File: src/rtl/adc_bcd_conv_pkg.sv
// Shared BCD display definitions: digit geometry, converter state encoding,
// and the per-nibble double-dabble correction step.
package adc_bcd_conv_pkg;

  localparam int BCD_DIGITS = 4;
  localparam int BCD_W      = 4;

  typedef enum logic {
    ACCUM   = 1'b0,
    CONVERT = 1'b1
  } conv_state_t;

  // Pre-shift correction so a nibble carries into the next decade after doubling.
  function automatic logic [BCD_W-1:0] add3_if_ge5(input logic [BCD_W-1:0] nibble);
    return (nibble >= BCD_W'(5)) ? nibble + BCD_W'(3) : nibble;
  endfunction

endpackage

File: src/rtl/adc_bcd_conv_dd_engine.sv
// Iterative double-dabble core: one add-3/shift step per clock, DATA_W steps
// per conversion. done is high during the final step, with bcd already final.
module bcd_dd_engine
  import adc_bcd_conv_pkg::*;
#(
  parameter int DATA_W = 12
) (
  input  logic                        clk,
  input  logic                        rst_n,
  input  logic                        start,
  input  logic [DATA_W-1:0]           bin,
  output logic [BCD_DIGITS*BCD_W-1:0] bcd,
  output logic                        done,
  output logic                        busy
);

  localparam int BCD_TOT = BCD_DIGITS * BCD_W;
  localparam int IW      = $clog2(DATA_W + 1);

  logic               running;
  logic [IW-1:0]      iter;
  logic [DATA_W-1:0]  bin_sr;
  logic [BCD_TOT-1:0] scratch;
  logic [BCD_TOT-1:0] adj;
  logic [BCD_TOT-1:0] shifted;

  always_comb begin
    adj = '0;
    for (int i = 0; i < BCD_DIGITS; i++) begin
      adj[i*BCD_W +: BCD_W] = add3_if_ge5(scratch[i*BCD_W +: BCD_W]);
    end
  end

  assign shifted = BCD_TOT'({adj, bin_sr[DATA_W-1]});
  assign bcd     = shifted;
  assign done    = running && (iter == IW'(DATA_W - 1));
  assign busy    = running;

  always_ff @(posedge clk or negedge rst_n) begin
    if (!rst_n) begin
      running <= 1'b0;
      iter    <= '0;
      bin_sr  <= '0;
      scratch <= '0;
    end else if (start) begin
      running <= 1'b1;
      iter    <= '0;
      bin_sr  <= bin;
      scratch <= '0;
    end else if (running) begin
      scratch <= shifted;
      bin_sr  <= bin_sr << 1;
      iter    <= iter + IW'(1);
      if (done) running <= 1'b0;
    end
  end

endmodule

File: src/rtl/adc_bcd_conv.sv
// ADC sample to 4-digit BCD converter: optional box-car averaging of
// 2^AVG_LOG2 samples, then a sequential double-dabble conversion.
module adc_bcd_conv
  import adc_bcd_conv_pkg::*;
#(
  parameter int DATA_W   = 12,
  parameter int AVG_LOG2 = 2
) (
  input  logic              clk,
  input  logic              rst_n,
  input  logic [DATA_W-1:0] data,
  input  logic              data_valid,
  output logic [BCD_W-1:0]  ones,
  output logic [BCD_W-1:0]  tens,
  output logic [BCD_W-1:0]  hundreds,
  output logic [BCD_W-1:0]  thousands,
  output logic              bcd_valid,
  output logic              busy,
  output logic              overrun
);

  localparam int ACC_W   = DATA_W + AVG_LOG2;
  localparam int CNT_W   = AVG_LOG2 + 1;
  localparam int BCD_TOT = BCD_DIGITS * BCD_W;

  conv_state_t        state, state_next;
  logic [ACC_W-1:0]   acc;
  logic [CNT_W-1:0]   cnt;
  logic [ACC_W-1:0]   sum;
  logic [DATA_W-1:0]  avg;
  logic               window_done;
  logic               eng_done;
  logic [BCD_TOT-1:0] eng_bcd;
  logic [BCD_TOT-1:0] digits;

  assign sum = acc + ACC_W'(data);
  assign avg = DATA_W'(sum >> AVG_LOG2);

  always_comb begin
    state_next  = state;
    window_done = 1'b0;
    case (state)
      ACCUM: begin
        window_done = data_valid && (cnt == CNT_W'((1 << AVG_LOG2) - 1));
        if (window_done) state_next = CONVERT;
      end
      CONVERT: begin
        if (eng_done) state_next = ACCUM;
      end
      default: state_next = ACCUM;
    endcase
  end

  always_ff @(posedge clk or negedge rst_n) begin
    if (!rst_n) state <= ACCUM;
    else        state <= state_next;
  end

  // Samples arriving while converting are dropped without touching the window.
  always_ff @(posedge clk or negedge rst_n) begin
    if (!rst_n) begin
      acc       <= '0;
      cnt       <= '0;
      overrun   <= 1'b0;
      bcd_valid <= 1'b0;
      digits    <= '0;
    end else begin
      overrun   <= data_valid && (state == CONVERT);
      bcd_valid <= eng_done;
      if (eng_done) digits <= eng_bcd;
      if (state == ACCUM && data_valid) begin
        if (window_done) begin
          acc <= '0;
          cnt <= '0;
        end else begin
          acc <= sum;
          cnt <= cnt + CNT_W'(1);
        end
      end
    end
  end

  bcd_dd_engine #(.DATA_W(DATA_W)) u_engine (
    .clk   (clk),
    .rst_n (rst_n),
    .start (window_done),
    .bin   (avg),
    .bcd   (eng_bcd),
    .done  (eng_done),
    .busy  (busy)
  );

  assign ones      = digits[0*BCD_W +: BCD_W];
  assign tens      = digits[1*BCD_W +: BCD_W];
  assign hundreds  = digits[2*BCD_W +: BCD_W];
  assign thousands = digits[3*BCD_W +: BCD_W];

endmodule
File: config.mk
export PLATFORM = asap7
export DESIGN_NAME = adc_bcd_conv
export DESIGN_NICKNAME = d
export VERILOG_FILES = /design/src/rtl/adc_bcd_conv_pkg.sv /design/src/rtl/adc_bcd_conv_dd_engine.sv /design/src/rtl/adc_bcd_conv.sv
export SDC_FILE = /design/constraint.sdc
export NUM_CORES = 1
export LEC_CHECK = 0
export ABC_CLOCK_PERIOD_IN_PS = 500
export BUFFER_PORTS_ARGS = -buffer_cell BUFx2_ASAP7_75t_R
export CAP_MARGIN = 25
export CORE_MARGIN = 1.5
export CORE_UTILIZATION = 65
export CORNER = BC
export DETAILED_ROUTE_END_ITERATION = 8
export GPL_TIMING_DRIVEN = 1
export PLACE_DENSITY = 0.9
export SETUP_SLACK_MARGIN = 10.0
export SKIP_CTS_REPAIR_TIMING = 1
export SLEW_MARGIN = 20
export SYNTH_ARGS = -nofsm -noshare
export SYNTH_HDL_FRONTEND = slang
export SYNTH_SLANG_ARGS = --single-unit
File: constraint.sdc
# times in ps, capacitances in fF
create_clock -name clk -period 500 [get_ports clk]
set_input_delay 50 -clock clk [delete_from_list [all_inputs] [get_ports clk]]
set_output_delay 50 -clock clk [all_outputs]
set_load 2 [all_outputs]
# After elaboration in Yosys (flattened, before gate mapping)
# Index checks and enable logic that the tools add are counted.
dict set report totals {
  regBits 69
  word_cells 47
  input_bits 15
  output_inout_bits 19
}
dict set report classes {
  n_addsub 7
  bitwise_logic 1
  eq_ne 2
  n_lt_le_gt_ge 4
  mux 18
  reduce_logical 5
}
# operator count
set op_table {}
lappend op_table {{$mux 16} 2}
lappend op_table {{$mux 12} 2}
lappend op_table {{$mux 4} 5}
lappend op_table {{$ge 4x3->1 const B} 4}
lappend op_table {{$add 14x12->14} 1}
lappend op_table {{$mux 14} 1}
lappend op_table {{$add 4x2->4 const B} 3}
lappend op_table {{$mux 3} 2}
lappend op_table {{$mux 1} 5}
lappend op_table {{$add 4x1->4 const B} 1}
lappend op_table {{$eq 4x4->1 const B} 1}
lappend op_table {{$logic_and 1x1->1} 4}
lappend op_table {{$add 3x1->3 const B} 1}
lappend op_table {{$add 3x2->3 const B} 1}
lappend op_table {{$eq 3x2->1 const B} 1}
lappend op_table {{$pmux 1 s2} 1}
lappend op_table {{$reduce_bool 2->1} 1}
lappend op_table {{$not 1->1} 1}

# Logic depth before layout (Yosys ltp)
# Gate-level depths: netlist of the first run.
dict set report depth {
  ltp_word 5
  mapped_depth 10
  mapped_depth_nobuf 10
}

# Hierarchy
# Synthesis of the first run repeated with hierarchy kept, for this count alone.
dict set report unflattened {
  hier_cells 424
  hier_area_um2 61.207
}
# mod cells_per_inst instances area_per_inst_um2
set modules_own_cells {}
lappend modules_own_cells {adc_bcd_conv 231 1 33.155}
lappend modules_own_cells {bcd_dd_engine 193 1 28.052}

# Least setup slack after synthesis of the first run
# No wires, ideal clock.
dict set report synth_timing {
  kind {register -> register}
  start {reg acc[0]}
  end {reg acc[8]}
  stages_incl_launch_ff 11
  required_ps 485.3
  n_path_buf 0
  t_arrival_ps 220.8
  path_slack_ps 264.5
  cell_sequence {DFFASRHQNx1 > INVx1 > AND2x2 > FAx1 > INVx1 > MAJx2 > MAJx2 > AO21x1 > XOR2x2 > AO21x1 > OA21x2}
}
dict set report synth_via {
  elab_chain_cells 2
}
# element line
set synth_lines {}
lappend synth_lines {{start: declaration} adc_bcd_conv.sv:27} ;# logic [ACC_W-1:0] acc;
lappend synth_lines {{start signal: assignment} adc_bcd_conv.sv:76} ;# acc <= sum;
lappend synth_lines {{$add 14x12->14} adc_bcd_conv.sv:36} ;# assign sum = acc + ACC_W'(data);
lappend synth_lines {{$mux 14} adc_bcd_conv.sv:72} ;# if (window_done) begin
# No other way between the ends.
# A chain may end at the register's enable or synchronous reset.

# Worst setup path in the final report of the first run
dict set report layout_timing {
  start {reg u_engine.iter[0]}
  end {reg digits[11]}
}
dict set report layout_via {
  elab_chain_cells 2
}
# element line
set layout_lines {}
lappend layout_lines {{start: declaration} adc_bcd_conv_dd_engine.sv:21} ;# logic [IW-1:0] iter;
lappend layout_lines {{start signal: assignment} adc_bcd_conv_dd_engine.sv:53} ;# iter <= iter + IW'(1);
lappend layout_lines {{$eq 4x4->1} adc_bcd_conv_dd_engine.sv:36} ;# assign done = running && (iter == IW'(DATA_W - 1));
lappend layout_lines {{$logic_and 1x1->1} adc_bcd_conv_dd_engine.sv:36}
lappend layout_lines {{end signal: assignment} adc_bcd_conv.sv:70} ;# if (eng_done) digits <= eng_bcd;
lappend layout_lines {{end: declaration} adc_bcd_conv.sv:34} ;# logic [BCD_TOT-1:0] digits;
# No other way between the ends.

==> results of run 1 <==
==> through the flow <==
step | power, µW | instance area, µm²
2_1_floorplan | 1134 | 63.22
3_3_place_gp | 1212 | 66.53
3_5_place_dp | 1224 | 66.53
4_1_cts | 1350 | 67.96
5_1_grt | 1401 | 68.54
6_report | 1349 | 68.54
==> final timing paths <==
check                                 start          to  slack (ps)  cells after the start
min in group clk                 data_valid     overrun          14                      2
setup / recovery           u_engine.iter[0]  digits[11]         204                      5
hold / removal                        rst_n   digits[6]           6                      1
setup reg to reg           u_engine.iter[0]  digits[11]         204                      5
max in group asynchronous             rst_n     acc[11]         418                      3
hold reg to reg                  digits[11]  digits[11]          40                      1
==> critical path, delay by kind of cell (launching register included) <==
family	cells	cell delay, ps
and+or+nand+nor	2	96
buffers and inverters	1	56
DFF	1	53
AOI/OAI and AO/OA	2	61
==> registers in the layout (all words and copies together), names as in the netlist <==
name and count:
acc 14, state 1, bcd_valid 1, digits 16
u_engine.iter 4, cnt 3, u_engine.busy 1, overrun 1
u_engine.bin_sr 12, u_engine.scratch 16
==> metal layers <==
metal  routed length [µm]  global-route usage, %  up-vias
M4                     88                  1.793       21
M7                      0                      0        -
M2                    358                  17.11     2196
M6                      0                      0        0
M3                    509                  16.05      206
M1                      -                      -     1520
M5                     20                  2.096        0
==> synth_stat cells (9+ instances only) <==
cell,number
AND2x2,33
AO21x1,35
AOI21x1,9
BUFx2,18
DFFASRHQNx1,69
INVx1,43
NAND2x1,39
OA211x2,21
OA21x2,20
OAI21x1,18
OR2x2,10
OR3x1,11
XNOR2x2,22
==> power breakdown <==
part	switching, µW	internal [µW]
combinational	352	414
clock	74.1	54.5
sequential	102	352
total	528	821
==> cell type report <==
type | count | area, µm² | area share (%)
Tie cell | 69 | 3.018 | 4.403
Sequential cell | 69 | 26.16 | 38.16
Inverter | 45 | 2.027 | 2.957
Tap cell | 70 | 2.041 | 2.978
Clock buffer | 13 | 1.210 | 1.766
Clock inverter | 3 | 0.2187 | 0.3191
Multi-Input combinational cell | 277 | 30.71 | 44.80
Timing Repair Buffer | 37 | 3.164 | 4.616
==> logic make-up after synthesis <==
kind of cell	count (synthesis)	share of synthesized area [%]
XOR/XNOR	30	7.986
buffers and inverters	63	5.542
AO/OA/AOI/OAI	135	26.11
flip-flops	69	43.42
other	1	0.07260
adder cells (fa/ha/maj)	3	0.7744
AND/OR/NAND/NOR	109	16.09
==> impl_results.md, run 1 <==
- Status: complete, no violations
- Pre-CTS setup slack: 208.7 ps
- Min-Delay Path Class: primary input to async pin
- H-tree levels: 3
- GRT Resource Usage Total: 7.623%
- Synth area leader: DFFASRHQNx1
- Die area: 159.4 µm²
- Buffers added on ports: 33
- Max-cap violations: 0
- Crit path max fanout: 25
- Via count of the routed design: 3943
- Residual DRC count: 0
- Min Tclk post-route: 295.5 ps
- Setup TNS: 0 ps
- RSZ-0062 raised after global routing: no
- Max_slew headroom: 48.50%
- Synth top area share: 43.42%
- Drt total wl: 976 µm
- Number of global-route vias before repair: 3796
- Peak supply drop: 5663 µV
- Critical Path Source Type: register
- DP HPWL: 697.1 µm
- Die X-Extent: 12.63 µm
- Sequential element share of the synthesized area: 43.42%
- Max clock buf depth: 2
- Share of cells above drive strength 1: 35.48%
- Worst Path Required: 531 ps
- Most frequent cells in the layout: DFFASRHQNx1, TIEHIx1, BUFx2
- Routability congestion estimate from global placement: 0.5268
- Asr flop ratio synth: 100.0%
- Hold Slack: 6.380 ps
- Ys flop type: DFFASRHQNx1
- Yosys warns: 1
- Post-layout util: 75.46%
- Post-synthesis area per instance: 0.1469 µm²
- Post-route clock period utilization: 59.10%
- Routed Antenna Nets: 0
- P_leak: 0.03370 µW
- Worst skew pair latency: 47 ps
- Count of cell types in the netlist: 37
- Filler cells: 462
- Inserted Clock Buffers: 9
- CTS clk-pin slew, worst paths: 27 ps
- Actual slew at the worst max-slew pin: 164.8 ps
- Slowest stage cell on the critical path: OR3x1
- Netlist Area Pre-Place: 60.25 µm²
- DRT iter0 DRCs: 140
- Crit path cell chain: OR3x1 -> OR3x1 -> INVx1 -> OA211x2 -> AOI21x1
- Ports: 34
- DRT Pass-1 Iters: 4
- First-pass GRT wire length: 1683 µm
- DIE HEIGHT: 12.63 µm
- Final nets: 524
- Most Frequent Cell on Critical Path: OR3x1
- Final hold violations: 0
- CORE AREA: 90.83 µm²
- Worst endpoint data arrival time: 327 ps
- Vias per inst: 6.763
- CTS tree: built
- Ant diodes: 0
- Top post-synthesis cells by area: DFFASRHQNx1, XNOR2x2, NAND2x1
- Finished Layout Cells: 583
- Clock sinks: 69
- Worst setup margin: 204.5 ps
- Final setup fails: 0
- GRT Residual Overflow: 0
- Root buf cell: BUFx2
- Seq cells post-synth: 69
- WL/cell: 1.674 µm
- Setup Crit Path Kind: register to register
- Nature of the critical path endpoint: register
- Pin count of the biggest net entering global routing: 70
- Clock Skew: 4.386 ps
- Cells after synthesis: 410
- Rows: 35
- Initial Util: 66.33%
- Syn-to-layout area delta: 13.77%
- Slowest cell delay on critical path: 73 ps
- DP Cell Count: 565
- Max Freq: 3384 MHz
- PwrDens: 19680 nW/µm²
- Max Slew Vio Count: 0
No activity file was read; power rests on OpenSTA's default activity.
==> run 2, diff against run 1 <==
- ABC_CLOCK_PERIOD_IN_PS: 500 -> 280
- CORE_UTILIZATION: 65 -> 61
- PLACE_DENSITY: 0.9 -> 0.85
- clock period: 500 -> 280 ps (I/O delays scaled with it)
==> impl_results.md, run 2 (same netlist as run 1, synthesis figures left out) <==
- Status: complete, no violations
- Number of global-route vias before repair: 3745 (-1.3%)
- Setup Crit Path Kind: register to register
- Hold wc startpoint: data_valid
- GRT Residual Overflow: 0 (unchanged)
- CTS tree: built
- Final setup fails: 0 (unchanged)
- Crit path cell chain: INVx1 -> AND2x2 -> FAx1 -> INVx1 -> MAJx2 -> MAJx2 -> AO21x1 -> XOR2x2 -> AO21x1 -> OA21x2
- PwrDens: 34820 nW/µm² (+77%)
- Critical Path Source Type: register
- Slowest cell delay on critical path: 46 ps (-28 ps)
- Nature of the critical path endpoint: register
- Multi-input gate area: 30.71 µm² (unchanged)
- Max_slew headroom: 74.09% (+26 points)
- Actual slew at the worst max-slew pin: 82.90 ps (-81.89 ps)
- First-pass GRT wire length: 1697 µm (+0.83%)
- Finished Layout Cells: 592 (+1.5%)
- Max-cap violations: 0 (unchanged)
- Buffers added on ports: 33 (unchanged)
- M4 wire length: 94 µm (+6.8%)
- Die area: 167.4 µm² (+5.0%)
- Worst setup margin: 27.81 ps (-176.7 ps)
- Placement Cell Area: 67.08 µm² (+0.83%)
- Top Registers: digits: 16 flops, u_engine.scratch: 16 flops, acc: 14 flops
- CORE AREA: 96.05 µm² (+5.7%)
- P_leak: 0.03364 µW (-0.19%)
- Routability congestion estimate from global placement: 0.5118 (-2.8%)
- Clock sinks: 69 (unchanged)
- Post-route clock period utilization: 90.07% (+31 points)
- Ant diodes: 0 (unchanged)
- Slowest stage cell on the critical path: DFFASRHQNx1
- Filler cells: 489 (+5.8%)
- CTS clk-pin slew, worst paths: 27 ps (about the same)
- Inserted Clock Buffers: 9 (unchanged)
- Drt total wl: 1012 µm (+3.7%)
- Setup TNS: 0 ps (unchanged)
- Vias per inst: 6.845 (+1.2%)
- Final hold violations: 0 (unchanged)
- Final Instance Area: 68.57 µm² (about the same)
- Clock Skew: 5.151 ps (+0.7650 ps)
- Die X-Extent: 12.94 µm (+2.5%)
- DRT Pass-1 Iters: 3 (-1)
- Root buf cell: BUFx2
- WL/cell: 1.709 µm (+2.1%)
- Most frequent cells in the layout: DFFASRHQNx1, TIEHIx1, BUFx2
- Worst endpoint data arrival time: 285 ps (-41 ps)
- Crit. Startpoint: acc[0]
- M2 Wirelength: 374 µm (+4.5%)
- Pre-CTS setup slack: 34.43 ps (-174.3 ps)
- Max clock buf depth: 2 (unchanged)
- Ports: 34 (unchanged)
- Hold Slack: 3.869 ps (-2.511 ps)
- Routed Antenna Nets: 0 (unchanged)
- GRT Resource Usage Total: 7.657% (+0.034 points)
- DRT iter0 DRCs: 110 (-21%)
- Via count of the routed design: 4052 (+2.8%)
- Register Area: 26.16 µm² (unchanged)
- Pin count of the biggest net entering global routing: 46 (-34%)
- Top routing layer in use: M5
- Final nets: 531 (+1.3%)
- Worst skew pair latency: 48 ps (about the same)
- Worst Path Required: 313 ps (-218 ps)
- Rows: 36 (+2.9%)
- Min-Delay Path Class: primary input to register
- Syn-to-layout area delta: 13.82% (about the same)
- H-tree levels: 3 (unchanged)
- WL M3: 529 µm (+3.9%)
- RSZ-0062 raised after global routing: no
- Peak supply drop: 10110 µV (+78%)
- Initial Util: 62.72% (-3.6 points)
- Residual DRC count: 0 (unchanged)
- Max Freq: 3965 MHz (+17%)
- Crit path max fanout: 3 (-88%)
- Worst R2R Start: acc[0]
- DIE HEIGHT: 12.94 µm (+2.5%)
- Max Slew Vio Count: 0 (unchanged)
- Share of cells above drive strength 1: 36.35% (+0.87 points)
- DP HPWL: 757.4 µm (+8.7%)
- Min Tclk post-route: 252.2 ps (-43.33 ps)
- DP Cell Count: 572 (+1.2%)
[run 2: final timing paths]
kind	endpoint	slack, ps	cells after the start
setup / recovery	acc[8]	28	10
hold / removal	overrun	4	3
setup reg to reg	acc[8]	28	10
hold reg to reg	digits[11]	40	1
max in group asynchronous	u_engine.scratch[11]	210	4
min in group asynchronous	digits[5]	6	3
[run 2: layout make-up]
type	count	area share (%)
Multi-Input combinational cell	277	44.78
Clock inverter	6	0.6804
Inverter	45	2.956
Timing Repair Buffer	44	4.912
Tie cell	69	4.401
Clock buffer	10	1.063
Tap cell	72	3.062
Sequential cell	69	38.15
[run 2: per-layer routing]
| metal | up-vias | GRT usage (%) |
|---|---|---|
| M5 | 0 | 1.372 |
| M2 | 2279 | 17.05 |
| M6 | 0 | 0 |
| M1 | 1535 | - |
| M7 | - | 0 |
| M3 | 219 | 16.22 |
| M4 | 19 | 2.644 |
[run 2: power by group]
| part | switching, µW | internal, µW | total (µW) |
|---|---|---|---|
| clock network | 141 | 60.2 | 202 |
| registers | 186 | 629 | 816 |
| logic | 630 | 740 | 1370 |
[run 2: worst max-delay path, delay by kind of cell, from the launching register on]
family	cells	cell delay, ps
adders and majority gates	3	68
xor gates and xnor gates	1	28
buffers and inverters	2	24
and+or+nand+nor	1	19
AOI/OAI and AO/OA	3	53
DFF	1	46
[run 2: per-stage QoR]
stage / power, µW / utilization, %
after floorplan: 2025 / -
after global placement: 2166 / 69.84
after detailed placement: 2192 / 69.84
after CTS: 2386 / 71.08
after global routing: 2476 / 71.39
final: 2388 / 71.39
==> run 3, diff against run 2 <==
- CORE_UTILIZATION: 61 -> 40
- PLACE_DENSITY: 0.85 -> 0.62
- RECOVER_POWER: not set -> 50
==> impl_results.md, run 3 (same netlist as run 1, synthesis figures left out) <==
- Crit path max fanout: 3 (unchanged)
- Max clock buf depth: 2 (unchanged)
- FF-to-FF End: u_engine.bin_sr[10]
- Status: complete, no violations
- M2 Resource Use GR: 13.06% (-4.0 points)
- Die X-Extent: 15.27 µm (+18%)
- Root buf cell: BUFx4
- Peak supply drop: 5737 µV (-43%)
- Routability congestion estimate from global placement: 0.5040 (-1.5%)
- Worst R2R Start: acc[0]
- Nature of the critical path endpoint: register
- Min-Delay Path Class: primary input to async pin
- Residual DRC count: 0 (unchanged)
- Ant diodes: 0 (unchanged)
- Max_slew headroom: 61.77% (-12 points)
- Clock Skew: 2.845 ps (-2.306 ps)
- DP Cell Count: 593 (+3.7%)
- Via count of the routed design: 3963 (-2.2%)
- GRT Residual Overflow: 0 (unchanged)
- Clock sinks: 69 (unchanged)
- R2R setup slack: 29 ps (about the same)
- GRT Resource Usage Total: 5.831% (-1.8 points)
- Max Slew Vio Count: 0 (unchanged)
- Number of global-route vias before repair: 3681 (-1.7%)
- Actual slew at the worst max-slew pin: 122.3 ps (+39.43 ps)
- Routed Antenna Nets: 0 (unchanged)
- Critical Path Source Type: register
- Crit. Startpoint: acc[0]
- Post-route clock period utilization: 89.54% (-0.52 points)
- Ports: 34 (unchanged)
- Top Registers: digits: 16 flops, u_engine.scratch: 16 flops, acc: 14 flops
- CP endpoint: u_engine.bin_sr[10]
- Setup TNS: 0 ps (unchanged)
- P_leak: 0.03435 µW (+2.1%)
- Worst Path Required: 313 ps (about the same)
- Slowest stage cell on the critical path: DFFASRHQNx1
- DRT iter0 DRCs: 78 (-29%)
- Max Freq: 3989 MHz (+0.59%)
- DP HPWL: 760 µm (+0.34%)
- Initial Util: 40.45% (-22 points)
- Finished Layout Cells: 609 (+2.9%)
- R2R depth: 10 (unchanged)
- Crit path cell chain: INVx1 -> AND2x2 -> FAx1 -> INVx1 -> MAJx2 -> MAJx2 -> AO21x1 -> AO211x2 -> XNOR2x2 -> AO21x1
- DIE HEIGHT: 15.27 µm (+18%)
- Worst setup margin: 29.28 ps (+1.468 ps)
- Die area: 233.2 µm² (+39%)
- Min Tclk post-route: 250.7 ps (-1.468 ps)
- Worst endpoint data arrival time: 284 ps (about the same)
- CTS tree: built
- WL/cell: 1.734 µm (+1.4%)
- Share of cells above drive strength 1: 36.42% (+0.070 points)
- Final hold violations: 0 (unchanged)
- M2 Wirelength: 441 µm (+18%)
- Instance count on the critical path: 10 (unchanged)
- Inserted Clock Buffers: 9 (unchanged)
- Max-cap violations: 0 (unchanged)
- M4 wire length: 72 µm (-23%)
- Buffers added on ports: 33 (unchanged)
- CORE AREA: 148.9 µm² (+55%)
- Drt total wl: 1056 µm (+4.3%)
- GR Util M3: 11.46% (-4.8 points)
- Cell family with most CP delay: adder cells
- H-tree levels: 3 (unchanged)
- Pin count of the biggest net entering global routing: 37 (-20%)
- Worst skew pair latency: 47 ps (about the same)
- Vias per inst: 6.507 (-4.9%)
- Post-layout util: 46.68% (-25 points)
- Filler cells: 768 (+57%)
- Setup Crit Path Kind: register to register
- Slowest cell delay on critical path: 44 ps (-2 ps)
- Final nets: 531 (unchanged)
- Register Area: 26.16 µm² (unchanged)
- Multi-input gate area: 30.71 µm² (unchanged)
- Rows: 45 (+25%)
- WL M3: 521 µm (-1.5%)
- RSZ-0062 raised after global routing: no
- DRT Pass-1 Iters: 4 (+1)
- Buf/Inv on CP: 2 (unchanged)
- First-pass GRT wire length: 1759 µm (+3.7%)
- GR peak layer: M2
- CTS clk-pin slew, worst paths: 17 ps (-10 ps)
- PwrDens: 35040 nW/µm² (+0.63%)
- Most frequent cells in the layout: DFFASRHQNx1, TIEHIx1, INVx1
- GR Layer Usage M4: 2.533% (-0.11 points)
- Pre-CTS setup slack: 31.94 ps (-2.493 ps)
- Syn-to-layout area delta: 15.39%
- Final setup fails: 0 (unchanged)
run 3: cell count changes in the layout (fill, tap and decap cells not counted), moves of 2 or more:
cell   before  now
BUFx8       0    2
BUFx4       0    9
INVx3       5    1
BUFx2      47   37
INVx4       1    3
run 3: per-layer routing:
metal	part of all wire, %	up-vias
M2	42	2271
M1	-	1533
M3	49	143
M7	0	-
M4	6.8	16
M6	0	0
M5	2.0	0
run 3: worst min-delay path by stage:
stage	cells past startpoint	start	endpoint
3_5_place_dp	1	digits[7]	digits[7]
2_1_floorplan	0	rst_n	acc[0]
5_1_grt	3	data_valid	overrun
4_1_cts	2	data_valid	overrun
3_3_place_gp	1	digits[15]	digits[15]
6_report	1	rst_n	digits[7]
run 3: final cells by class:
cell class | count | share of cell area [%]
Tap cell | 90 | 3.775
Multi-Input combinational cell | 277 | 44.17
Timing Repair Buffer | 44 | 4.866
Clock buffer | 12 | 1.930
Clock inverter | 3 | 0.3565
Inverter | 45 | 2.936
Tie cell | 69 | 4.341
Sequential cell | 69 | 37.63
run 3: power by group:
group | internal, µW | switching [µW]
Clock | 119 | 134
Combinational | 743 | 626
Sequential | 632 | 181
Total | 1490 | 942
run 3: worst register-to-register path, stage delays in order (launching register included):
cell and delay, ps:
DFFASRHQNx1 44, INVx1 12, AND2x2 19, FAx1 22, INVx1 12, MAJx2 23
MAJx2 24, AO21x1 25, AO211x2 22, XNOR2x2 22, AO21x1 13
run 3: through the flow:
step,power [µW],instance area (µm²),hold WS (ps)
2_1_floorplan,2025,63.22,11.10
3_3_place_gp,2183,67.93,39.16
3_5_place_dp,2196,67.93,39.53
4_1_cts,2449,69.52,-8.499
5_1_grt,2535,69.52,2.036
6_report,2436,69.52,0.8587
